The PDK used here is ASAP7 with modified .lib files: the timing, capacitance and power values were changed, while the .lef, .gds and wire RC files are unchanged. All results below are for the modified .lib, and differ from what the original PDK gives.

**config.mk**
```make
export PLATFORM = asap7
export DESIGN_NAME = multicycle_control_fsm
export DESIGN_NICKNAME = d
export VERILOG_FILES = /design/src/rtl/multicycle_control_fsm.sv
export SDC_FILE = /design/constraint.sdc
export NUM_CORES = 1
export LEC_CHECK = 0
export ABC_AREA = 1
export ABC_CLOCK_PERIOD_IN_PS = 220
export BC_NLDM_LIB_FILES = /design/modified/asap7sc7p5t_AO_RVT_FF_nldm_211120.lib /design/modified/asap7sc7p5t_INVBUF_RVT_FF_nldm_220122.lib /design/modified/asap7sc7p5t_OA_RVT_FF_nldm_211120.lib /design/modified/asap7sc7p5t_SIMPLE_RVT_FF_nldm_211120.lib /design/modified/asap7sc7p5t_SEQ_RVT_FF_nldm_220123.lib
export BUFFER_PORTS_ARGS = -buffer_cell BUFx2_ASAP7_75t_R
export CAP_MARGIN = 20
export CORE_ASPECT_RATIO = 1.75
export CORE_UTILIZATION = 50
export CORNER = BC
export CTS_CLUSTER_SIZE = 25
export DETAILED_ROUTE_END_ITERATION = 10
export PLACE_DENSITY = 0.78
export SYNTH_ARGS = -nofsm -noshare
export SYNTH_HDL_FRONTEND = slang
export SYNTH_SLANG_ARGS = --single-unit
```
**constraint.sdc**
```tcl
# times in ps, capacitances in fF
create_clock -name clk -period 220 [get_ports clk]
set_clock_uncertainty 5 [all_clocks]
set_input_delay 0 -clock clk [delete_from_list [all_inputs] [get_ports clk]]
set_output_delay 0 -clock clk [all_outputs]
set_load 2 [all_outputs]
```
**src/rtl/multicycle_control_fsm.sv**
```systemverilog
// Control sequencer for a multicycle MIPS-style datapath.
// Memory wait states are bounded by a watchdog that aborts to ERROR.
module multicycle_control_fsm #(
  parameter int unsigned TIMEOUT = 15
) (
  input  logic       clk,
  input  logic       rst_n,
  input  logic [5:0] Opcode,
  input  logic       mem_ready,
  output logic       PCWrite,
  output logic       PCWriteCond,
  output logic       IorD,
  output logic       MemRead,
  output logic       MemWrite,
  output logic       IRWrite,
  output logic       MemToReg,
  output logic       RegDst,
  output logic       RegisterWrite,
  output logic       ALUSrcA,
  output logic [1:0] ALUSrcB,
  output logic [2:0] ALUOp,
  output logic [1:0] PCSource,
  output logic [3:0] state,
  output logic       instr_done,
  output logic       illegal_op,
  output logic       bus_err
);

  typedef enum logic [3:0] {
    FETCH     = 4'd0,
    DECODE    = 4'd1,
    MEM_ADDR  = 4'd2,
    MEM_READ  = 4'd3,
    MEM_WB    = 4'd4,
    MEM_WRITE = 4'd5,
    EXEC_R    = 4'd6,
    R_WB      = 4'd7,
    EXEC_I    = 4'd8,
    I_WB      = 4'd9,
    BRANCH    = 4'd10,
    JUMP      = 4'd11,
    ERROR     = 4'd12
  } state_t;

  localparam logic [5:0] OP_R    = 6'b000000;
  localparam logic [5:0] OP_LW   = 6'b100011;
  localparam logic [5:0] OP_SW   = 6'b101011;
  localparam logic [5:0] OP_SLTI = 6'b001010;
  localparam logic [5:0] OP_BEQ  = 6'b000100;
  localparam logic [5:0] OP_J    = 6'b000010;

  state_t     cur;
  state_t     nxt;
  state_t     dec_nxt;
  logic [7:0] cnt;
  logic [5:0] op_q;
  logic       tmo;

  assign tmo   = (cnt == 8'(TIMEOUT)) && !mem_ready;
  assign state = cur;

  always_comb begin
    dec_nxt = ERROR;
    unique case (1'b1)
      Opcode == OP_R:    dec_nxt = EXEC_R;
      Opcode == OP_LW:   dec_nxt = MEM_ADDR;
      Opcode == OP_SW:   dec_nxt = MEM_ADDR;
      Opcode == OP_SLTI: dec_nxt = EXEC_I;
      Opcode == OP_BEQ:  dec_nxt = BRANCH;
      Opcode == OP_J:    dec_nxt = JUMP;
      default:           dec_nxt = ERROR;
    endcase
  end

  always_comb begin
    nxt = FETCH;
    case (cur)
      FETCH:
        nxt = mem_ready ? DECODE : (tmo ? ERROR : FETCH);
      DECODE:
        nxt = dec_nxt;
      MEM_ADDR:
        nxt = (op_q == OP_LW) ? MEM_READ : MEM_WRITE;
      MEM_READ:
        nxt = mem_ready ? MEM_WB : (tmo ? ERROR : MEM_READ);
      MEM_WRITE:
        nxt = mem_ready ? FETCH : (tmo ? ERROR : MEM_WRITE);
      EXEC_R:  nxt = R_WB;
      EXEC_I:  nxt = I_WB;
      default: nxt = FETCH;
    endcase
  end

  // Any state change clears the wait counter; only wait states self-loop.
  always_ff @(posedge clk or negedge rst_n) begin
    if (!rst_n) begin
      cur  <= FETCH;
      cnt  <= '0;
      op_q <= '0;
    end else begin
      cur <= nxt;
      if (nxt != cur)
        cnt <= '0;
      else if (!mem_ready)
        cnt <= cnt + 8'd1;
      if (cur == DECODE)
        op_q <= Opcode;
    end
  end

  always_comb begin
    PCWrite       = 1'b0;
    PCWriteCond   = 1'b0;
    IorD          = 1'b0;
    MemRead       = 1'b0;
    MemWrite      = 1'b0;
    IRWrite       = 1'b0;
    MemToReg      = 1'b0;
    RegDst        = 1'b0;
    RegisterWrite = 1'b0;
    ALUSrcA       = 1'b0;
    ALUSrcB       = 2'b00;
    ALUOp         = 3'b000;
    PCSource      = 2'b00;
    instr_done    = 1'b0;
    illegal_op    = 1'b0;
    bus_err       = 1'b0;
    case (cur)
      FETCH: begin
        MemRead = 1'b1;
        ALUSrcB = 2'b01;
        IRWrite = mem_ready && rst_n;
        PCWrite = mem_ready && rst_n;
        bus_err = tmo;
      end
      DECODE: begin
        ALUSrcB    = 2'b11;
        illegal_op = (dec_nxt == ERROR);
      end
      MEM_ADDR: begin
        ALUSrcA = 1'b1;
        ALUSrcB = 2'b10;
      end
      MEM_READ: begin
        MemRead = 1'b1;
        IorD    = 1'b1;
        bus_err = tmo;
      end
      MEM_WB: begin
        RegisterWrite = 1'b1;
        MemToReg      = 1'b1;
        instr_done    = 1'b1;
      end
      // The abort cycle drops the write strobe so memory never commits.
      MEM_WRITE: begin
        IorD       = 1'b1;
        MemWrite   = !tmo;
        instr_done = mem_ready;
        bus_err    = tmo;
      end
      EXEC_R: begin
        ALUSrcA = 1'b1;
        ALUOp   = 3'b010;
      end
      R_WB: begin
        RegisterWrite = 1'b1;
        RegDst        = 1'b1;
        instr_done    = 1'b1;
      end
      EXEC_I: begin
        ALUSrcA = 1'b1;
        ALUSrcB = 2'b10;
        ALUOp   = 3'b111;
      end
      I_WB: begin
        RegisterWrite = 1'b1;
        instr_done    = 1'b1;
      end
      BRANCH: begin
        ALUSrcA     = 1'b1;
        ALUOp       = 3'b001;
        PCWriteCond = 1'b1;
        PCSource    = 2'b01;
        instr_done  = 1'b1;
      end
      JUMP: begin
        PCWrite    = 1'b1;
        PCSource   = 2'b10;
        instr_done = 1'b1;
      end
      default: ;
    endcase
  end

endmodule

```
**asap7_excerpts/config.mk**
```make
# Excerpt of asap7/config.mk
# A value set with ?= is a default, which the design's own settings replace.
export DONT_USE_CELLS          = *x1p*_ASAP7* *xp*_ASAP7*
export DONT_USE_CELLS          += SDF* ICG*
export PLACE_DENSITY ?= 0.60
export MIN_ROUTING_LAYER       ?= M2
export MIN_CLK_ROUTING_LAYER   ?= M4
export MAX_ROUTING_LAYER       ?= M7
```
**asap7_excerpts/tech.lef**
```lef
# Excerpt of asap7/lef/asap7_tech_1x_201209.lef
LAYER M1
  TYPE ROUTING ;
  DIRECTION VERTICAL ;
  PITCH 0.036 ;
  WIDTH 0.018 ;
END M1
LAYER M2
  TYPE ROUTING ;
  DIRECTION HORIZONTAL ;
  WIDTH 0.018 ;
  PITCH 0.045 0.036 ;
END M2
LAYER M3
  TYPE ROUTING ;
  DIRECTION VERTICAL ;
  PITCH 0.036 ;
  WIDTH 0.018 ;
END M3
LAYER M4
  TYPE ROUTING ;
  DIRECTION HORIZONTAL ;
  PITCH 0.048 ;
  WIDTH 0.024 ;
END M4
LAYER M5
  TYPE ROUTING ;
  DIRECTION VERTICAL ;
  PITCH 0.048 ;
  WIDTH 0.024 ;
END M5
LAYER M6
  TYPE ROUTING ;
  DIRECTION HORIZONTAL ;
  PITCH 0.064 ;
  WIDTH 0.032 ;
END M6
LAYER M7
  TYPE ROUTING ;
  DIRECTION VERTICAL ;
  PITCH 0.064 ;
  WIDTH 0.032 ;
  TYPE ROUTING ;
  DIRECTION VERTICAL ;
END M7
# Excerpt of asap7/lef/asap7sc7p5t_28_R_1x_220121a.lef
SITE asap7sc7p5t
  CLASS CORE ;
  SIZE 0.054 BY 0.270 ;
END asap7sc7p5t
```
**asap7_excerpts/setRC.tcl**
```tcl
# Excerpt of asap7/setRC.tcl
# Resistance in kohm and capacitance in fF, per um of wire. Final timing uses extracted values instead.
set_layer_rc -layer M2 -resistance 4.62311E-02 -capacitance 1.84542E-01
set_layer_rc -layer M3 -resistance 3.63251E-02 -capacitance 1.53955E-01
set_layer_rc -layer M4 -resistance 2.03083E-02 -capacitance 1.89434E-01
set_layer_rc -layer M5 -resistance 1.93005E-02 -capacitance 1.71593E-01
set_layer_rc -layer M6 -resistance 1.18619E-02 -capacitance 1.76146E-01
set_layer_rc -layer M7 -resistance 1.25311E-02 -capacitance 1.47030E-01
set_wire_rc -signal -resistance 3.23151E-02 -capacitance 1.73323E-01
set_wire_rc -clock -resistance 5.13971E-02 -capacitance 1.44549E-01
```
**asap7_excerpts/modified/cells.lib**
```liberty
/* modified .lib (not the original values) */
/* An excerpt, not the whole library; the values are the modified ones that the flow read. It holds,
   for a selection of cell families, the type with the most total area after synthesis of the first
   run. Some cells of the worst setup path after synthesis of the first run are included. Delay
   tables are given for some arcs of that path, cut to the rows and columns near its slews and
   loads. The other tables are samples, cut to their first index points. All files have the units
   and conditions of the first. Other cells, attributes and tables are omitted. */
/* /design/modified/asap7sc7p5t_AO_RVT_FF_nldm_211120.lib (modified) */
library (asap7sc7p5t_AO_RVT_FF_nldm_211120) {
  delay_model : table_lookup;
  capacitive_load_unit (1,ff);
  leakage_power_unit : "1pW";
  time_unit : "1ps";
  voltage_unit : "1V";
  nom_voltage : 0.77;
  lu_table_template (delay_template_7x7_x1) {
    variable_1 : input_net_transition;
    variable_2 : total_output_net_capacitance;
  }
  cell (AO21x1_ASAP7_75t_R) {
    area : 0.08748;
    leakage_power () {
      value : 52.4897;
    }
    pin (Y) {
      direction : output;
      function : "(A1 * A2) + (B)";
      max_capacitance : 46.08;
    }
    pin (A1) {
      direction : input;
      capacitance : 0.489806;
    }
    pin (A2) {
      direction : input;
      capacitance : 0.500997;
    }
    pin (B) {
      direction : input;
      capacitance : 0.501226;
    }
  }
  cell (AO31x2_ASAP7_75t_R) {
    area : 0.23328;
    pin (Y) {
      direction : output;
      function : "(A1 * A2 * A3) + (B)";
      max_capacitance : 92.16;
      timing () {
        related_pin : "A3";
        timing_sense : positive_unate;
        timing_type : combinational;
        cell_rise (delay_template_7x7_x1) {
          index_1 ("10, 20, 40");
          index_2 ("2.88, 5.76");
          values ( \
            "20.1205, 24.7226", \
            "21.3932, 26.0128", \
            "23.3276, 28.0008" \
          );
        }
      }
    }
    pin (A1) {
      direction : input;
      capacitance : 0.976922;
    }
    pin (A2) {
      direction : input;
      capacitance : 0.914559;
    }
    pin (A3) {
      direction : input;
      capacitance : 0.906604;
    }
    pin (B) {
      direction : input;
      capacitance : 0.786817;
    }
  }
}
/* /design/modified/asap7sc7p5t_INVBUF_RVT_FF_nldm_220122.lib (modified) */
library (asap7sc7p5t_INVBUF_RVT_FF_nldm_211120) {
  lu_table_template (delay_template_7x7_x1) {
    variable_1 : input_net_transition;
    variable_2 : total_output_net_capacitance;
  }
  cell (BUFx12f_ASAP7_75t_R) {
    area : 0.26244;
    leakage_power () {
      value : 615.795;
    }
    pin (Y) {
      direction : output;
      function : "A";
      max_capacitance : 368.64;
      timing () {
        related_pin : "A";
        timing_sense : positive_unate;
        timing_type : combinational;
        cell_fall (delay_template_7x7_x1) {
          index_1 ("20, 40");
          index_2 ("11.52, 23.04");
          values ( \
            "32.5962, 37.7659", \
            "40.3835, 45.7244" \
          );
        }
      }
    }
    pin (A) {
      direction : input;
      capacitance : 2.34158;
    }
  }
  cell (INVx1_ASAP7_75t_R) {
    area : 0.04374;
    leakage_power () {
      value : 24.7883;
    }
    pin (Y) {
      direction : output;
      function : "!A";
      max_capacitance : 46.08;
    }
    pin (A) {
      direction : input;
      capacitance : 0.74525;
    }
  }
  cell (INVx2_ASAP7_75t_R) {
    area : 0.05832;
    pin (Y) {
      direction : output;
      function : "!A";
      max_capacitance : 92.16;
      timing () {
        related_pin : "A";
        timing_sense : negative_unate;
        timing_type : combinational;
        cell_fall (delay_template_7x7_x1) {
          index_1 ("10, 20, 40");
          index_2 ("1.44, 2.88");
          values ( \
            "8.77457, 12.0894", \
            "11.0337, 15.4577", \
            "13.847, 19.8256" \
          );
        }
      }
    }
    pin (A) {
      direction : input;
      capacitance : 1.43929;
    }
  }
}
/* /design/modified/asap7sc7p5t_OA_RVT_FF_nldm_211120.lib (modified) */
library (asap7sc7p5t_OA_RVT_FF_nldm_211120) {
  lu_table_template (delay_template_7x7_x1) {
    variable_1 : input_net_transition;
    variable_2 : total_output_net_capacitance;
  }
  cell (OAI21x1_ASAP7_75t_R) {
    area : 0.11664;
    leakage_power () {
      value : 89.7431;
    }
    pin (Y) {
      direction : output;
      function : "(!A1 * !A2) + (!B)";
      max_capacitance : 46.08;
      timing () {
        related_pin : "A1";
        timing_sense : negative_unate;
        timing_type : combinational;
        cell_rise (delay_template_7x7_x1) {
          index_1 ("5, 10, 20");
          index_2 ("0.72, 1.44, 2.88");
          values ( \
            "13.9521, 17.4583, 24.242", \
            "16.707, 20.1582, 26.9627", \
            "21.3047, 25.5733, 32.8622" \
          );
        }
      }
    }
    pin (A1) {
      direction : input;
      capacitance : 0.991368;
    }
    pin (A2) {
      direction : input;
      capacitance : 0.863136;
    }
    pin (B) {
      direction : input;
      capacitance : 1.10311;
    }
  }
}
/* /design/modified/asap7sc7p5t_SIMPLE_RVT_FF_nldm_211120.lib (modified) */
library (asap7sc7p5t_SIMPLE_RVT_FF_nldm_250407) {
  lu_table_template (delay_template_7x7) {
    variable_1 : input_net_transition;
    variable_2 : total_output_net_capacitance;
  }
  power_lut_template (power_template_7x7) {
    variable_1 : input_transition_time;
    variable_2 : total_output_net_capacitance;
  }
  cell (AND2x4_ASAP7_75t_R) {
    area : 0.1458;
    pin (Y) {
      direction : output;
      function : "(A * B)";
      max_capacitance : 184.32;
      timing () {
        related_pin : "A";
        timing_sense : positive_unate;
        timing_type : combinational;
        cell_fall (delay_template_7x7) {
          index_1 ("10, 20");
          index_2 ("5.76, 11.52, 23.04");
          values ( \
            "20.0222, 24.2231, 31.9009", \
            "23.6539, 27.859, 35.5337" \
          );
        }
      }
    }
    pin (A) {
      direction : input;
      capacitance : 0.981612;
    }
    pin (B) {
      direction : input;
      capacitance : 0.945951;
    }
  }
  cell (AND3x1_ASAP7_75t_R) {
    area : 0.08748;
    cell_leakage_power : 56.7444;
    leakage_power () {
      value : 56.7444;
    }
    pin (Y) {
      direction : output;
      function : "(A * B * C)";
      max_capacitance : 46.08;
      internal_power () {
        related_pin : "C";
        rise_power (power_template_7x7) {
          index_1 ("5, 10");
          index_2 ("0.72, 1.44");
          values ( \
            "0.543187, 0.557939", \
            "0.52717, 0.541763" \
          );
        }
      }
    }
    pin (A) {
      direction : input;
      capacitance : 0.56839;
    }
    pin (B) {
      direction : input;
      capacitance : 0.532829;
    }
    pin (C) {
      direction : input;
      capacitance : 0.561513;
    }
  }
  cell (AND3x2_ASAP7_75t_R) {
    area : 0.10206;
    pin (Y) {
      direction : output;
      function : "(A * B * C)";
      max_capacitance : 92.16;
      timing () {
        related_pin : "B";
        timing_sense : positive_unate;
        timing_type : combinational;
        cell_rise (delay_template_7x7) {
          index_1 ("10, 20");
          index_2 ("1.44, 2.88, 5.76");
          values ( \
            "23.6072, 26.8297, 32.1714", \
            "25.8084, 29.0302, 34.3603" \
          );
        }
      }
    }
    pin (A) {
      direction : input;
      capacitance : 0.56909;
    }
    pin (B) {
      direction : input;
      capacitance : 0.532731;
    }
    pin (C) {
      direction : input;
      capacitance : 0.561601;
    }
  }
  cell (NAND2x1_ASAP7_75t_R) {
    area : 0.08748;
    cell_leakage_power : 42.3532;
    leakage_power () {
      value : 42.3532;
    }
    pin (Y) {
      direction : output;
      function : "(!A) + (!B)";
      max_capacitance : 46.08;
    }
    pin (A) {
      direction : input;
      capacitance : 1.13293;
    }
    pin (B) {
      direction : input;
      capacitance : 1.13458;
    }
  }
  cell (NAND2x2_ASAP7_75t_R) {
    area : 0.1458;
    pin (Y) {
      direction : output;
      function : "(!A) + (!B)";
      max_capacitance : 92.16;
      timing () {
        related_pin : "A";
        timing_sense : negative_unate;
        timing_type : combinational;
        cell_rise (delay_template_7x7) {
          index_1 ("5, 10, 20");
          index_2 ("2.88, 5.76, 11.52");
          values ( \
            "13.705, 19.2272, 30.0846", \
            "16.0437, 21.6011, 32.4918", \
            "20.6634, 26.4613, 37.3862" \
          );
        }
      }
    }
    pin (A) {
      direction : input;
      capacitance : 2.20404;
    }
    pin (B) {
      direction : input;
      capacitance : 2.33285;
    }
  }
  cell (NOR2x1_ASAP7_75t_R) {
    area : 0.08748;
    cell_leakage_power : 28.4412;
    leakage_power () {
      value : 28.4412;
    }
    pin (Y) {
      direction : output;
      function : "(!A * !B)";
      max_capacitance : 46.08;
      timing () {
        related_pin : "A";
        timing_sense : negative_unate;
        timing_type : combinational;
        cell_rise (delay_template_7x7) {
          index_1 ("5, 10");
          index_2 ("0.72, 1.44, 2.88");
          values ( \
            "10.7085, 13.6899, 19.5212", \
            "12.632, 15.7086, 21.569" \
          );
        }
      }
      internal_power () {
        related_pin : "B";
        rise_power (power_template_7x7) {
          index_1 ("5, 10");
          index_2 ("0.72, 1.44");
          values ( \
            "0.489533, 0.500846", \
            "0.476955, 0.486336" \
          );
        }
      }
    }
    pin (A) {
      direction : input;
      capacitance : 0.838869;
    }
    pin (B) {
      direction : input;
      capacitance : 0.850226;
    }
  }
  cell (OR2x2_ASAP7_75t_R) {
    area : 0.08748;
    cell_leakage_power : 91.8471;
    leakage_power () {
      value : 91.8471;
    }
    pin (Y) {
      direction : output;
      function : "(A) + (B)";
      max_capacitance : 92.16;
      timing () {
        related_pin : "A";
        timing_sense : positive_unate;
        timing_type : combinational;
        cell_rise (delay_template_7x7) {
          index_1 ("5, 10, 20");
          index_2 ("1.44, 2.88, 5.76");
          values ( \
            "16.4263, 19.1348, 23.9098", \
            "18.2211, 20.9226, 25.7064", \
            "21.6038, 24.3053, 29.0764" \
          );
        }
      }
    }
    pin (A) {
      direction : input;
      capacitance : 0.476519;
    }
    pin (B) {
      direction : input;
      capacitance : 0.474795;
    }
  }
  cell (TIEHIx1_ASAP7_75t_R) {
    area : 0.04374;
    cell_leakage_power : 1.02917;
    leakage_power () {
      value : 1.02917;
    }
    pin (H) {
      direction : output;
      function : "1";
    }
  }
  cell (XOR2x2_ASAP7_75t_R) {
    area : 0.16038;
    cell_leakage_power : 123.022;
    leakage_power () {
      value : 123.022;
    }
    pin (Y) {
      direction : output;
      function : "(A * !B) + (!A * B)";
      max_capacitance : 92.16;
      timing () {
        related_pin : "A";
        timing_sense : non_unate;
        timing_type : combinational;
        cell_rise (delay_template_7x7) {
          index_1 ("5, 10, 20");
          index_2 ("1.44, 2.88, 5.76");
          values ( \
            "26.7568, 29.7514, 34.849", \
            "28.4565, 31.4558, 36.5524", \
            "31.4124, 34.4142, 39.514" \
          );
        }
      }
    }
    pin (A) {
      direction : input;
      capacitance : 0.926118;
    }
    pin (B) {
      direction : input;
      capacitance : 1.00602;
    }
  }
}
/* /design/modified/asap7sc7p5t_SEQ_RVT_FF_nldm_220123.lib (modified) */
library (asap7sc7p5t_SEQ_RVT_FF_nldm_220123) {
  lu_table_template (delay_template_7x7) {
    variable_1 : input_net_transition;
    variable_2 : total_output_net_capacitance;
  }
  power_lut_template (passive_power_template_7x1) {
    variable_1 : input_transition_time;
  }
  cell (DFFASRHQNx1_ASAP7_75t_R) {
    area : 0.37908;
    leakage_power () {
      value : 123.936;
    }
    pin (QN) {
      direction : output;
      function : "IQN";
      max_capacitance : 46.08;
      timing () {
        related_pin : "CLK";
        timing_sense : non_unate;
        timing_type : rising_edge;
        cell_fall (delay_template_7x7) {
          index_1 ("5, 10");
          index_2 ("0.72, 1.44, 2.88");
          values ( \
            "39.079, 43.2715, 50.0296", \
            "40.7184, 44.9164, 51.6751" \
          );
        }
      }
    }
    pin (CLK) {
      direction : input;
      capacitance : 0.477994;
      internal_power () {
        when : "(!D * !RESETN * !SETN * !QN)";
        rise_power (passive_power_template_7x1) {
          index_1 ("5, 10, 20");
          values ( \
            "0.431505, 0.425261, 0.419214" \
          );
        }
      }
    }
    pin (D) {
      direction : input;
      capacitance : 0.592258;
    }
    pin (RESETN) {
      direction : input;
      capacitance : 0.762764;
    }
    pin (SETN) {
      direction : input;
      capacitance : 1.10624;
    }
    ff (IQN,IQNN) {
      clear : "!SETN";
      clocked_on : "CLK";
      next_state : "!D";
      preset : "!RESETN";
    }
  }
}
```
Results with the modified .lib:
## Word level (Yosys, flattened, before mapping)

Cells that the tools add are included.

- Flip-flop bits (word level): 18
- Bits of input ports: 9
- Logic and storage cells: 66

- Add/subtract/negate cells: 1
- Equality and inequality tests: 21
- Multiplexer cells: 27
- Reductions and logical operators: 14

Operators with widths:

| operator | count |
|---|---|
| case mux 4 bit (7 select lines) | 1 |
| two-way mux 4 bit | 6 |
| == test 4 bit, second input constant | 5 |
| case mux 4 bit (5 select lines) | 1 |
| == test 6 bit, second input constant | 3 |
| == test 4 x 3 -> 1 bit, second input constant | 4 |
| two-way mux 8 bit | 2 |
| two-way mux 1 bit | 11 |
| case mux 3 bit (3 select lines) | 1 |
| adder 8 x 1 -> 8 bit, second input constant | 1 |
| == test 4 x 2 -> 1 bit, second input constant | 2 |
| == test 8 x 4 -> 1 bit, second input constant | 1 |
| OR reduction 2 bit | 4 |
| == test 6 x 2 -> 1 bit, second input constant | 1 |
| == test 6 x 3 -> 1 bit, second input constant | 1 |
| == test 6 x 4 -> 1 bit, second input constant | 1 |
| logical NOT 6 bit | 1 |
| case mux 2 bit (3 select lines) | 1 |
| OR reduction 3 bit | 2 |
| OR reduction 5 bit | 1 |
| == test 4 x 1 -> 1 bit, second input constant | 1 |
| logical NOT 4 bit | 1 |
| != test 4 bit | 1 |
| case mux 1 bit (2 select lines) | 2 |
| 6 further kinds | 8 |

## Longest topological paths before layout

Gate-level depths: netlist of the first run.

- Word-level depth: 7
- Gate-level depth with buffers: 9

## Least setup slack after synthesis of the first run

No wires, ideal clock.

- Path type: register -> register
- Start: register cur[2] (netlist: state[2])
- End: register cnt[1]
- Arrival: 235.9 ps
- Slack: -36.9 ps
- Stages on the path, launching flop included: 10
- Clock period less this slack: 256.9 ps
- Path through: DFFASRHQNx1 -> BUFx12f -> NAND2x2 -> INVx2 -> AND2x4 -> NAND2x2 -> INVx2 -> NAND2x1 -> AO31x2 -> AND3x2

- Longest elaborated chain between the ends: 4
- Elaborated cells on any way between the ends: 11
- Those cells by class: eq/ne (8); mux (2); reduce/logical (1)

RTL lines:

| what | RTL line | text |
|---|---|---|
| from (decl) | 52 | `state_t cur;` |
| from (signal assigned) | 101 | `cur <= nxt;` |
| == test 4 bit (tied with other cells) | 77 | `case (cur)` |
| case mux 4 bit (7 select lines) | 77 |  |
| != test 4 bit (*) | 102 | `if (nxt != cur)` |
| != test 2 x 1 -> 1 bit (no source line) / two-way mux 8 bit (equally long branches) | n/a |  |
| to (signal assigned) | 105 | `cnt <= cnt + 8'd1;` |
| to (decl) | 55 | `logic [7:0] cnt;` |

Every way passes the cells marked *; elsewhere a longest branch is shown, timed or not.
A chain may end at the register's enable or synchronous reset.

## Final worst setup path of the first run

- Start: register cur[2] (netlist: state[2])
- End: output instr_done

- Longest elaborated chain between the ends: 3
- Elaborated cells on any way between the ends: 8
- Those cells by class: eq/ne (6); mux (1); reduce/logical (1)

RTL lines:

| what | RTL line | text |
|---|---|---|
| == test 4 bit / == test 4 x 3 -> 1 bit (equally long branches) | 128 | `case (cur)` |
| OR reduction 5 bit (no source line) | n/a |  |
| case mux 1 bit (2 select lines) (*) | 128 |  |
| to (decl) | 24 | `output logic instr_done,` |

Marked as above.

## Use of the excerpt's cells after synthesis of the first run

Instances and area:

| cell | count | area of all instances (um^2) |
|---|---|---|
| DFFASRHQNx1 | 18 | 6.823 |
| NOR2x1 | 22 | 1.925 |
| AND3x1 | 15 | 1.312 |
| AO21x1 | 14 | 1.225 |
| INVx1 | 22 | 0.962 |
| NAND2x1 | 11 | 0.962 |
| AND3x2 | 8 | 0.816 |
| XOR2x2 | 5 | 0.802 |
| BUFx12f | 2 | 0.525 |
| AO31x2 | 2 | 0.467 |
| NAND2x2 | 3 | 0.437 |
| AND2x4 | 2 | 0.292 |
| INVx2 | 4 | 0.233 |
| OAI21x1 | 2 | 0.233 |
| OR2x2 | 1 | 0.087 |
| TIEHIx1 | 1 | 0.044 |
| types not in the excerpt (15) | 41 | 5.016 |
| total | 173 | 22.162 |

## Cell delays on the worst setup path before layout of the first run

No wires, ideal clock.

- Path type: register -> register
- Clock arrival at the launching flip-flop: 0.0 ps

Arc by arc:

| cell | arc | edges | slew at the input (ps) | load capacitance (fF) | arc delay (ps) |
|---|---|---|---|---|---|
| DFFASRHQNx1 | CLK->QN | rise->fall | 0.0 | 2.34 | 45.8 |
| BUFx12f | A->Y | fall->fall | 25.6 | 13.51 | 35.7 |
| NAND2x2 | B->Y | fall->rise | 19.0 | 4.04 | 20.4 |
| INVx2 | A->Y | rise->fall | 26.6 | 1.53 | 12.3 |
| AND2x4 | A->Y | fall->fall | 14.9 | 6.08 | 22.0 |
| NAND2x2 | A->Y | fall->rise | 12.5 | 4.02 | 19.4 |
| INVx2 | A->Y | rise->fall | 26.5 | 1.13 | 10.9 |
| NAND2x1 | B->Y | fall->rise | 13.2 | 2.78 | 20.7 |
| AO31x2 | A3->Y | rise->rise | 33.9 | 4.29 | 25.0 |
| AND3x2 | B->Y | rise->rise | 18.8 | 0.59 | 23.6 |

- Arrival: 235.9 ps
- Required time: 199.0 ps
- Slack: -36.9 ps

Results with the modified .lib:
==> summary by stage, run 1 <==
Outcome
The run finished, with violations left. The final reports fail on negative setup slack.

Timing
The hold violation total from the final report is 0. In the finished design, the share of the clock period the worst path needs comes to 1.40. The worst-case setup margin in the final layout is -87.5 ps. For the pin with the worst max-slew slack, the measured transition is 68.5 ps. Setup violations remaining at the end of the flow were counted as 38.

Measured against its own limit, the worst slew margin works out to 0.786. The total count of max-transition violations in the final report is 0. The maximum frequency from static timing analysis is between 3 and 4 GHz. The minimum clock period is 307 ps. Setup repair after global routing could not meet its margin everywhere.

Setup path
For this run, the slowest stage of the critical path takes around 64 ps. The launch point of the critical path is state[2]. The critical path is of the register to primary output type. The cell class contributing the biggest share of worst-path delay is buffers and inverters. STA classifies the critical path startpoint as a register. Along the worst path, the maximum fanout reaches 4.

The nature of the critical path endpoint is a primary output. For the worst flop-to-flop path, the logic depth is 9. By instance count, the cell type seen most on the critical path is BUFx6f_ASAP7_75t_R.

The most critical setup path has its endpoint at instr_done. The arrival time of the worst setup path is roughly 300 ps. The worst register-to-register path ends at cnt[7]. The critical path crosses 7 cells after its start point. The required time reported for the critical path endpoint is approximately 220 ps. Traced cell by cell, the critical path runs through BUFx6f, INVx8, NOR2x2, BUFx6f, AO221x2, AO221x2, BUFx6f. The startpoint identified for the worst register-to-register timing path is state[1].

The cell with the largest stage delay on the worst path is DFFASRHQNx1_ASAP7_75t_R. The number of buffer and inverter stages on the critical path is 4. The slack of the worst reg-to-reg path is -82 ps.

Logic synthesis
The post-synthesis sequential area ratio is 0.308. After technology mapping, the gate count stands at 173. The post-synthesis instance area is about 22 um^2. The synthesis-stage register bit count is 18. In this run, distinct cell masters in the synthesized netlist total 31. Of the post-synthesis cell area, the dominant cell type holds 0.308. Yosys attributes the largest share of cell area to DFFASRHQNx1_ASAP7_75t_R 31%, NOR2x1_ASAP7_75t_R 8.7%, AND3x1_ASAP7_75t_R 5.9%. The number of synthesis warnings is 1.

After synthesis, the mean cell area works out to about 0.13 um^2. Of all flip-flops after synthesis, the portion carrying an async set or reset was 1.00. The commonest cells after synthesis are 22 x INVx1_ASAP7_75t_R, 22 x NOR2x1_ASAP7_75t_R, 18 x DFFASRHQNx1_ASAP7_75t_R.

For this run, the leading register cell type out of synthesis is DFFASRHQNx1_ASAP7_75t_R. The cell taking the most area after synthesis is DFFASRHQNx1_ASAP7_75t_R.

CTS
The number of buffers created by CTS is 3. The clock tree from TritonCTS is built. Clock tree synthesis selected as its root buffer the cell BUFx2_ASAP7_75t_R. The clock latency reported for the late side of the worst-skew pair is between 60 and 70 ps. The maximum number of buffers from clock root to sink is 2.

In this run the number of H-tree levels came out at 1. CTS saw 18 sinks. The clock edge transition at the registers on the reported setup and hold paths is 41 ps.

Power and ir drop
The maximum VDD drop is approximately 14000 uV. The switching share of total power is 0.327. The share of total power dissipated in sequential elements is 0.184. The leakage power summed over all cells is 21.8 nW. The power per cell area is around 35000 mW/mm^2. The internal power of the cells totals between 0.8 and 0.9 mW.

The post-layout total power is 1.22 mW. The combinational fraction of design power is 0.749. Of the total power, the clock network draws 0.067.

The analysis attributes to net switching a power of ~0.40 mW.

Route
The detail-routed via count per cell is approximately 5.4. The number of iterations in the first detailed-routing pass is 4. The routed length per instance is around 1.5 um. The sum of M3 wire segment lengths after detailed routing is 319 um.

The DRC marker count from the first detailed-route iteration is 19. Summed over all nets, wire length on M4 after detailed routing comes to between 30 and 40 um. The remaining antenna violation count after routing is 0. For this run, design rule violations remaining after detail routing come to 0. The detailed router put a total of 159 um of wire on M2.

The routed design has around 530 um of wire. The routed via count is 1873.

Finish
The final layout net count is 294. Relative to the synthesized area, the layout overhead comes to 56.6%. The area of all placed cells without fillers is ~35 um^2. Of the cells placed in the final design, the portion with a size suffix greater than 1 is 0.570.

0 antenna diodes ended up in the layout.

Global routing
In the global route stage, overall resource usage came out at 0.0877. Entering global routing, the biggest net connects 19 pins. The wire length of the first global-routing pass is approximately 840 um. The sum of overflow across all layers after global routing is 0. The number of global-route vias before repair was 1859.

Floorplanning
The area enclosed by the die boundary is 76.0 um^2. The number of top-level pins is 33. The core area is 42.9 um^2. The die is roughly 7.0 um wide. The floorplan step set the die height to around 11 um. After floorplanning, the core was divided into 32 placement rows. The starting density of the core is 0.516.

Worst hold path
The min-delay analysis places its worst path in the category primary input to register.

Place
The congestion estimate from routability-driven global placement came to about 0.53. In this run the tool buffered the top-level ports with 32 buffer cells. After detailed placement, the total cell area comes to ~29 um^2. The post-detailed-placement half-perimeter wirelength is 363 um.

Job
Across the run, the number of max-cap violations was 0.
[registers in the layout (all words and copies together), names as in the netlist]
signal,flops
op_q,6
state,4
cnt,8
[cell usage in the layout, fill, tap and decap left out, types with 7 or more instances in the layout]
cell,netlist,layout
AOI21x1_ASAP7_75t_R,7,7
NAND2x1_ASAP7_75t_R,11,9
TIEHIx1_ASAP7_75t_R,1,18
NOR2x1_ASAP7_75t_R,22,15
AND3x2_ASAP7_75t_R,8,8
BUFx2_ASAP7_75t_R,3,32
BUFx3_ASAP7_75t_R,0,43
DFFASRHQNx1_ASAP7_75t_R,18,18
BUFx6f_ASAP7_75t_R,3,23
INVx1_ASAP7_75t_R,22,18
AND3x1_ASAP7_75t_R,15,14
NOR2x2_ASAP7_75t_R,4,11
AO21x1_ASAP7_75t_R,14,14
[how the worst min path moves through the flow]
stage / cells past startpoint / from / slack, ps / endpoint
floorplan: 0 / rst_n / -23 / cnt[0]
global placement: 2 / Opcode[4] / 24 / op_q[4]
detailed placement: 2 / Opcode[5] / 24 / op_q[5]
CTS: 4 / Opcode[4] / 3 / op_q[4]
global route: 4 / Opcode[4] / 0.7 / op_q[4]
finish: 4 / Opcode[4] / 5 / op_q[4]
[per-layer routing]
metal / track usage / share of wire / vias up
M6: 0 / 0 / 0
M3: 0.226 / 0.61 / 87
M7: 0 / 0 / -
M4: 0.0202 / 0.068 / 13
M1: - / - / 756
M5: 0.0205 / 0.021 / 0
M2: 0.150 / 0.30 / 1017
[worst reg2reg max path, delay by kind of cell (launching register included)]
| family | cells | stage delay, ps |
|---|---|---|
| buf+inv | 3 | 70 |
| flops | 1 | 69 |
| compound gates | 1 | 24 |
| simple gates | 5 | 118 |
[stage by stage]
stage	instances	hold WS (ps)	util	setup WS [ps]	TNS [ps]
6_report	348	4.55	0.808	-87.5	-2320
5_1_grt	348	0.710	0.808	-95.8	-2633
4_1_cts	346	2.88	0.783	-81.9	-2083
3_5_place_dp	313	24.4	0.681	-47.5	-548
3_3_place_gp	313	23.9	0.681	-44.8	-519
2_1_floorplan	190	-23.1	-	-36.8	-359
[power by group through the flow]
stage                     Sequential (mW)  Clock [mW]  Combinational, mW
final                               0.224      0.0819              0.910
after global routing                0.227      0.0868              0.933
after CTS                           0.219      0.0819              0.845
after detailed placement            0.226           0              0.636
after global placement              0.225           0              0.633
after floorplan                     0.210           0              0.500
[what timing repair did]
action                                  CTS  global route
endpoints found under the setup margin   38            41
pin swaps                                19             5
hold endpoints to repair                 25             0
hold buffers                             15             0
resized for setup                        56            27
setup buffers                            17             6
[cells by family after synthesis]
group | share of synthesized area
buf+inv | 0.122
simple gates | 0.344
xor+xnor | 0.0434
flops | 0.308
other cells | 0.00197
compound gates | 0.180
[cell type report]
cell class	instances	area [um^2]
timing repair buffer	98	9.87
tap	64	1.87
clock buffer	4	0.335
sequential	18	6.82
inverter	29	1.62
fill	168	8.22
multi-input combinational	117	13.4
tie	18	0.787
No activity file was read; power rests on OpenSTA's default activity.
==> run 2: changes to the inputs <==
--- a/config.mk
+++ b/config.mk
@@ -5,17 +5,17 @@
 export SDC_FILE = /design/constraint.sdc
 export NUM_CORES = 1
 export LEC_CHECK = 0
-export ABC_AREA = 1
 export ABC_CLOCK_PERIOD_IN_PS = 220
 export BC_NLDM_LIB_FILES = /design/modified/asap7sc7p5t_AO_RVT_FF_nldm_211120.lib /design/modified/asap7sc7p5t_INVBUF_RVT_FF_nldm_220122.lib /design/modified/asap7sc7p5t_OA_RVT_FF_nldm_211120.lib /design/modified/asap7sc7p5t_SIMPLE_RVT_FF_nldm_211120.lib /design/modified/asap7sc7p5t_SEQ_RVT_FF_nldm_220123.lib
 export BUFFER_PORTS_ARGS = -buffer_cell BUFx2_ASAP7_75t_R
 export CAP_MARGIN = 20
 export CORE_ASPECT_RATIO = 1.75
-export CORE_UTILIZATION = 50
+export CORE_UTILIZATION = 49
 export CORNER = BC
 export CTS_CLUSTER_SIZE = 25
 export DETAILED_ROUTE_END_ITERATION = 10
 export PLACE_DENSITY = 0.78
+export RECOVER_POWER = 25
 export SYNTH_ARGS = -nofsm -noshare
 export SYNTH_HDL_FRONTEND = slang
 export SYNTH_SLANG_ARGS = --single-unit
Results with the modified .lib:
==> run 2 against run 1 <==
The run still ends with negative setup slack unresolved. Hold slack better by 0.72 ps. Critical path depth down 1. Synthesized cell count down 16%. Sequential cell count unchanged. Worst setup slack better by 9.3 ps. Highest routed layer unchanged.
==> summary by stage, run 2 <==
CTS
The clock latency reported for the late side of the worst-skew pair is 60 ps (about the same). The number of H-tree levels is 1 (unchanged). The number of buffers created by CTS is 3 (unchanged). The cell chosen for the clock root is BUFx2_ASAP7_75t_R (unchanged).

The clock tree from TritonCTS is built (unchanged). The clock net sink count is 18 (unchanged). The maximum number of buffers from clock root to sink is 2 (unchanged).

The clock edge transition at the registers on the reported setup and hold paths came to 40 ps (was 41 ps).

Timing
The number of endpoints failing setup at the final stage is 38 (unchanged). The measured slew at the worst slew-check pin is 105 ps (was 68.5 ps). The worst-case setup margin in the final layout is -78.2 ps (was -87.5 ps).

The minimum clock period is 298 ps (was 307 ps). The final worst-path cycle share was 1.36 (was 1.40). The total count of max-transition violations in the final report is 0 (unchanged). The max-slew headroom at the worst pin was 0.672 (was 0.786). Unrepaired setup endpoints after global routing: yes (unchanged). The hold violation total from the final report is 0 (unchanged). The maximum frequency from static timing analysis is 3.35 GHz (was 3.25 GHz).

Logic synthesis
The number of standard cells after synthesis is 145 (was 173). List of most frequent post-synthesis cells: 18 x DFFASRHQNx1_ASAP7_75t_R, 12 x AND3x1_ASAP7_75t_R, 12 x NAND2x1_ASAP7_75t_R, 12 x OA21x2_ASAP7_75t_R, 12 x OR3x1_ASAP7_75t_R (was 22 x INVx1_ASAP7_75t_R, 22 x NOR2x1_ASAP7_75t_R, 18 x DFFASRHQNx1_ASAP7_75t_R). The most instantiated flip-flop cell in the synthesis netlist is DFFASRHQNx1_ASAP7_75t_R (unchanged). The post-synthesis instance area came to 19.2 um^2 (was 22.2 um^2). The most frequently used cell type in the post-synthesis netlist is DFFASRHQNx1_ASAP7_75t_R. The cell taking the most area after synthesis is DFFASRHQNx1_ASAP7_75t_R (unchanged).

The fraction of synthesized cell area taken by the top area cell type is 0.356 (was 0.308). Leading post-synthesis cells by cell area: DFFASRHQNx1_ASAP7_75t_R 36%, OA21x2_ASAP7_75t_R 6.4%, AND3x1_ASAP7_75t_R 5.5% (was DFFASRHQNx1_ASAP7_75t_R 31%, NOR2x1_ASAP7_75t_R 8.7%, AND3x1_ASAP7_75t_R 5.9%). The post-synthesis sequential area ratio is 0.356 (was 0.308). The post-synthesis cell type count is 29 (was 31).

The mean post-synth cell area is 0.132 um^2 (was 0.128 um^2). The synthesis-stage register bit count is 18 (unchanged). The fraction of synthesis flops using an asynchronous set or reset pin was 1.00 (unchanged). The number of synthesis warnings is 1 (unchanged).

Finish
The area taken by flip-flops and latches is 6.82 um^2 (unchanged). The area taken by multi-input logic gates is 11.2 um^2 (was 13.4 um^2). The number of antenna diodes is 0 (unchanged). The number of fillers in the final layout came to 150 (was 168). The area of all placed cells without fillers is 31.3 um^2 (was 34.7 um^2).

The ratio of cells with drive above 1 in the final layout is 0.605 (was 0.570). The number of flip-flops under the largest register name is 8 (unchanged). The leading cell type in the layout, fill and taps excluded was BUFx3_ASAP7_75t_R (unchanged). The area added between synthesis and finish is 63.3% (was 56.6%). The final layout net count came to 266 (was 294). Highest-count cells in the layout ignoring fill and taps: 49 x BUFx3_ASAP7_75t_R, 27 x BUFx2_ASAP7_75t_R, 26 x BUFx6f_ASAP7_75t_R (was 43 x BUFx3_ASAP7_75t_R, 32 x BUFx2_ASAP7_75t_R, 23 x BUFx6f_ASAP7_75t_R). The most flop-heavy register is cnt (unchanged).

Route
The number of remaining DRC errors is 0 (unchanged). The total length of routed wires came to 593 um (was 526 um). The number of iterations in the first detailed-routing pass is 2 (was 4). The routed via count was 1915 (was 1873). The detail-routed via count per cell is 6.06 (was 5.38). The DRC marker count from the first detailed-route iteration is 30 (was 19). The routed length per instance was 1.88 um (was 1.51 um).

The remaining antenna violation count after routing is 0 (unchanged).

Floorplanning
The number of top-level pins is 33 (unchanged). The starting density of the core came to 0.504 (was 0.516). The area enclosed by the die boundary is 69.1 um^2 (was 76.0 um^2).

The core area was 38.1 um^2 (was 42.9 um^2). The chip height is 10.3 um (was 10.8 um). The floorplan row count is 30 (was 32). The horizontal extent of the die is 6.73 um (was 7.03 um).

Place
The number of port buffers is 32 (unchanged). The instance area after placement came to 26.4 um^2 (was 29.2 um^2). The post-detailed-placement half-perimeter wirelength is 386 um (was 363 um). The final weighted congestion in routability-driven placement is 0.530 (was 0.527).

Setup path
The nature of the critical path endpoint is a primary output (unchanged). The arrival time of the worst setup path is 293 ps (was 302 ps). The launch point of the critical path is state[2] (unchanged). The kind of critical path was register to primary output (unchanged).

The startpoint of the lowest-slack register-to-register path is state[0] (was state[1]). The critical path startpoint category is a register (unchanged). The largest fanout on the critical path is 6 (was 4). The required time reported for the critical path endpoint is 215 ps (about the same).

Global routing
The pin count of the biggest net entering global routing is 19 (unchanged). The sum of overflow across all layers after global routing is 0 (unchanged). The number of global-route vias before repair came to 1803 (was 1859). The wire length of the first global-routing pass is 867 um (was 843 um).

The global-route total usage across every layer is 0.0988 (was 0.0877).

Power and ir drop
The combinational fraction of design power is 0.759 (was 0.749). The power per cell area was 40900 mW/mm^2 (was 35000 mW/mm^2). The leakage power summed over all cells is 21.2 nW (was 21.8 nW). The post-layout total power is 1.28 mW (was 1.22 mW). The maximum VDD drop is 15000 uV (was 14200 uV). The switching share of total power is 0.287 (was 0.327). The internal cell power is 0.912 mW (was 0.818 mW). The relative contribution of sequential cells to total power came to 0.177 (was 0.184). The net switching component of the power is 0.368 mW (was 0.398 mW).

The clock share of power is 0.064 (was 0.067).

Job
The number of max-capacitance violations reported is 0 (unchanged).

Outcome
Run status: finished with violations (unchanged). Violated checks: negative setup slack (unchanged).

Worst hold path
The origin of the worst min-delay path is mem_ready (was Opcode[4]). The kind of path behind the tightest hold check is primary input to register (unchanged).
[run 2: changes by cell type after synthesis, moves of 4 or more]
cell,previous run,this run
INVx1_ASAP7_75t_R,22,4
NOR2x1_ASAP7_75t_R,22,6
OR3x1_ASAP7_75t_R,0,12
OA21x2_ASAP7_75t_R,1,12
AO21x1_ASAP7_75t_R,14,6
AND4x1_ASAP7_75t_R,1,5
AOI21x1_ASAP7_75t_R,7,3
NOR2x2_ASAP7_75t_R,4,0
OR2x2_ASAP7_75t_R,1,5
[run 2: worst max-delay path, cell delays in order (launching register included)]
cell	delay, ps
DFFASRHQNx1_ASAP7_75t_R	67
INVx2_ASAP7_75t_R	21
BUFx6f_ASAP7_75t_R	30
OA211x2_ASAP7_75t_R	46
AO21x1_ASAP7_75t_R	19
OA21x2_ASAP7_75t_R	23
BUFx3_ASAP7_75t_R	26
[run 2: routing by layer]
metal  vias up  routed length (um)  track usage
M5           0                   7       0.0147
M2        1038                 167        0.183
M6           0                   0            0
M1         715                   -            -
M3         146                 362        0.245
M4          16                  55       0.0221
M7           -                   0            0
[run 2: cells by family after synthesis]
group                     synth area share
AOI/OAI and AO/OA                    0.166
other                              0.00228
DFF                                  0.356
xor gates and xnor gates            0.0502
buffers and inverters               0.0753
and+or+nand+nor                      0.351
[run 2: area by class of cell]
type | instances | area share
Sequential cell | 18 | 0.218
Timing Repair Buffer | 99 | 0.314
Clock buffer | 4 | 0.0107
Tap cell | 60 | 0.0559
Multi-Input combinational cell | 108 | 0.358
Tie cell | 18 | 0.0251
Inverter | 9 | 0.0186
[run 2: metrics by stage]
stage	worst slack, ps	util	TNS [ps]	std cells	hold slack [ps]
floorplan	-53.8	-	-498	162	-23.1
global placement	-60.0	0.695	-655	283	33.5
detailed placement	-65.9	0.695	-733	283	34.0
CTS	-73.0	0.796	-1681	314	0.223
global route	-83.3	0.823	-2044	316	3.98
finish	-78.2	0.823	-1871	316	5.27
[run 2: what timing repair did]
action / 4_1_cts / 5_1_grt
pin swaps: 19 / 13
gates resized for setup: 45 / 29
endpoints found under the hold margin: 27 / 0
cloned: 1 / 0
setup buffers: 13 / 3
hold buffers: 13 / 0
setup endpoints to repair: 38 / 39
[run 2: final timing paths]
path / end / slack, ps / cells after the start
max in group asynchronous: op_q[2] / 159 / 4
worst max-delay path: instr_done / -78 / 6
min in group asynchronous: state[0] / 19 / 4
worst min register to register: op_q[2] / 53 / 2
worst max register to register: state[2] / -71 / 7
worst min-delay path: state[1] / 5 / 4
[run 2: power groups by stage]
stage	registers, mW	logic [mW]	clock network, mW
after floorplan	0.230	0.489	0
after global placement	0.237	0.701	0
after detailed placement	0.239	0.708	0
after CTS	0.225	0.890	0.0816
after global routing	0.228	0.990	0.0844
final	0.227	0.972	0.0817
==> run 3: changes to the inputs <==
--- a/config.mk
+++ b/config.mk
@@ -10,11 +10,12 @@
 export BUFFER_PORTS_ARGS = -buffer_cell BUFx2_ASAP7_75t_R
 export CAP_MARGIN = 20
 export CORE_ASPECT_RATIO = 1.75
-export CORE_UTILIZATION = 49
+export CORE_UTILIZATION = 50
 export CORNER = BC
+export CTS_BUF_LIST = BUFx4_ASAP7_75t_R
 export CTS_CLUSTER_SIZE = 25
 export DETAILED_ROUTE_END_ITERATION = 10
-export PLACE_DENSITY = 0.78
+export PLACE_DENSITY = 0.79
 export RECOVER_POWER = 25
 export SYNTH_ARGS = -nofsm -noshare
 export SYNTH_HDL_FRONTEND = slang
Results with the modified .lib:
==> run 3 against run 2 <==
The run still ends with negative setup slack unresolved. Clock power up 6.4%. Sequential power about the same. Global-route usage up 1.1 points. Maximum frequency is 3.5% lower. Final area is 3.9% higher. Final cell count grew 3.8%. Hold slack worse by 0.65 ps. Critical endpoint unchanged. Largest cell class unchanged.
==> summary by stage, run 3 (same netlist as run 2, synthesis figures left out) <==
Setup path
The largest fanout on the critical path came to 5 (was 6). The nature of the critical path endpoint is a primary output (unchanged). The slack of the worst reg-to-reg path is -83 ps (was -71 ps). The peak per-stage delay on the critical path is 54 ps (was 67 ps).

The cell with the largest stage delay on the worst path is DFFASRHQNx1_ASAP7_75t_R (unchanged). Counting stages on the worst path, the most repeated cell is OA21x2_ASAP7_75t_R. Worst path cell trace: BUFx6f, INVx8, BUFx12f, OR3x1, OA21x2, OA21x2, BUFx3 (was INVx2, BUFx6f, OA211x2, AO21x1, OA21x2, BUFx3). The kind of critical path is register to primary output (unchanged). The number of buffer and inverter stages on the critical path came to 4 (was 3). The required time reported for the critical path endpoint came to 215 ps (about the same). The cell class contributing the biggest share of worst-path delay is buffers and inverters (was compound AO/OA/AOI/OAI gates). The arrival time of the worst setup path came to 304 ps (was 293 ps). The critical path startpoint category is a register (unchanged).

Timing
The total count of max-transition violations in the final report is 0 (unchanged). The worst-case setup margin in the final layout is -89.0 ps (was -78.2 ps). The minimum clock period is 309 ps (was 298 ps). The final worst-path cycle share came to 1.40 (was 1.36). The measured slew at the worst slew-check pin is 96.7 ps (was 105 ps).

Unrepaired setup endpoints after global routing: yes (unchanged). The maximum frequency from static timing analysis is 3.24 GHz (was 3.35 GHz). The number of endpoints failing setup at the final stage is 39 (was 38). The sum of negative setup slack is -2361 ps (was -1871 ps).

The max-slew headroom at the worst pin is 0.698 (was 0.672). The hold violation total from the final report is 0 (unchanged).

Route
The routed via count is 2030 (was 1915). The routed length per instance came to 1.97 um (was 1.88 um). The DRC marker count from the first detailed-route iteration is 39 (was 30). The number of remaining DRC errors is 0 (unchanged).

The detail-routed via count per cell is 6.19 (was 6.06). The remaining antenna violation count after routing came to 0 (unchanged). The number of iterations in the first detailed-routing pass came to 3 (was 2). The total length of routed wires was 647 um (was 593 um).

Place
The final weighted congestion in routability-driven placement is 0.510 (was 0.530). The number of port buffers was 32 (unchanged). The post-detailed-placement half-perimeter wirelength is 396 um (was 386 um). The instance area after placement is 26.4 um^2 (about the same).

Power and ir drop
The combinational fraction of design power is 0.775 (was 0.759). The leakage power summed over all cells is 22.6 nW (was 21.2 nW). The maximum VDD drop came to 14300 uV (was 15000 uV).

The net switching component of the power is 0.383 mW (was 0.368 mW). The relative contribution of sequential cells to total power came to 0.162 (was 0.177). The power per cell area is 42400 mW/mm^2 (was 40900 mW/mm^2).

The internal cell power is 0.997 mW (was 0.912 mW). The switching share of total power is 0.278 (was 0.287). The clock share of power is 0.063 (was 0.064). The post-layout total power is 1.38 mW (was 1.28 mW).

CTS
The clock net sink count is 18 (unchanged). The clock edge transition at the registers on the reported setup and hold paths is 26 ps (was 40 ps). The number of H-tree levels is 1 (unchanged). The maximum number of buffers from clock root to sink is 2 (unchanged). The clock tree from TritonCTS is built (unchanged). The number of buffers created by CTS is 3 (unchanged). The clock latency reported for the late side of the worst-skew pair is 68 ps (was 60 ps). The cell chosen for the clock root was BUFx4_ASAP7_75t_R (was BUFx2_ASAP7_75t_R).

Global routing
The number of global-route vias before repair was 1882 (was 1803). The wire length of the first global-routing pass is 931 um (was 867 um). The global-route total usage across every layer came to 0.110 (was 0.0988). The pin count of the biggest net entering global routing is 19 (unchanged). The sum of overflow across all layers after global routing came to 0 (unchanged).

Finish
The number of flip-flops under the largest register name is 8 (unchanged). The final layout net count is 278 (was 266). The area added between synthesis and finish is 69.7% (was 63.3%). The ratio of cells with drive above 1 in the final layout is 0.612 (was 0.605). The area of all placed cells without fillers came to 32.5 um^2 (was 31.3 um^2). The leading cell type in the layout, fill and taps excluded was BUFx3_ASAP7_75t_R (unchanged).

Highest-count cells in the layout ignoring fill and taps: 58 x BUFx3_ASAP7_75t_R, 26 x BUFx2_ASAP7_75t_R, 23 x BUFx6f_ASAP7_75t_R (was 49 x BUFx3_ASAP7_75t_R, 27 x BUFx2_ASAP7_75t_R, 26 x BUFx6f_ASAP7_75t_R). The number of fillers in the final layout was 135 (was 150). The most flop-heavy register is cnt (unchanged). The number of antenna diodes is 0 (unchanged). The core occupancy in the finished layout is 0.865 (was 0.823).

Floorplanning
The number of top-level pins was 33 (unchanged). The core area was 37.6 um^2 (was 38.1 um^2). The chip height is 10.2 um (was 10.3 um). The starting density of the core is 0.510 (was 0.504).

The horizontal extent of the die is 6.68 um (was 6.73 um). The floorplan row count is 30 (unchanged). The area enclosed by the die boundary is 68.1 um^2 (was 69.1 um^2).

Job
The number of max-capacitance violations reported is 0 (unchanged).

Outcome
Violated checks: negative setup slack (unchanged). Run status: finished with violations (unchanged).

Worst hold path
The kind of path behind the tightest hold check is primary input to register (unchanged).
[run 3: cell types whose count changed in the layout (fill, tap and decap cells not counted), sizes merged]
cell	delta
INV	+1
BUF	+11
[run 3: cell type report]
class	instances	area [um^2]	area share
tie	18	0.787	0.0242
inverter	9	0.554	0.0170
sequential	18	6.82	0.210
tap	60	1.75	0.0538
clock inverter	1	0.0437	0.00134
timing repair buffer	111	11.1	0.341
multi-input combinational	108	11.2	0.344
clock buffer	3	0.306	0.00941
[run 3: worst paths after layout]
| kind | cells after the start | to | start |
|---|---|---|---|
| setup / recovery | 7 | instr_done | state[3] |
| hold / removal | 5 | state[1] | Opcode[2] |
| setup reg to reg | 7 | cnt[5] | state[2] |
| hold reg to reg | 2 | op_q[2] | op_q[2] |
| max in group asynchronous | 4 | state[0] | rst_n |
| min in group asynchronous | 4 | cnt[6] | rst_n |
[run 3: routing by layer]
layer,share of wire,track usage,wire (um),vias up
M1,-,-,-,739
M2,0.26,0.195,168,1090
M3,0.61,0.290,393,185
M4,0.10,0.0179,67,16
M5,0.025,0.00997,16,0
M6,0,0,0,0
M7,0,0,0,-
[run 3: metrics by stage]
stage,hold WS (ps),instances,worst slack [ps]
final,4.62,328,-89.0
after floorplan,-23.1,162,-53.8
after global placement,35.8,282,-61.3
after global routing,6.56,328,-93.3
after CTS,0.486,319,-82.0
after detailed placement,36.6,282,-67.1
[run 3: power groups by stage]
stage          clock network (mW)  registers, mW  logic (mW)
6_report                   0.0869          0.224        1.07
5_1_grt                    0.0897          0.225        1.09
4_1_cts                    0.0864          0.223       0.973
3_5_place_dp                    0          0.241       0.714
3_3_place_gp                    0          0.239       0.704
2_1_floorplan                   0          0.230       0.489
[run 3: worst min-delay path, delay by kind of cell]
kind                   cells  cell delay [ps]
buffers and inverters      2               46
AO/OA/AOI/OAI              3               46
[run 3: repair_timing]
item,4_1_cts,5_1_grt
hold endpoints to repair,27,0
resized for setup,58,11
endpoints found under the setup margin,39,38
hold buffers,15,0
setup buffers,17,9
gates cloned,1,0
pin swaps,19,5
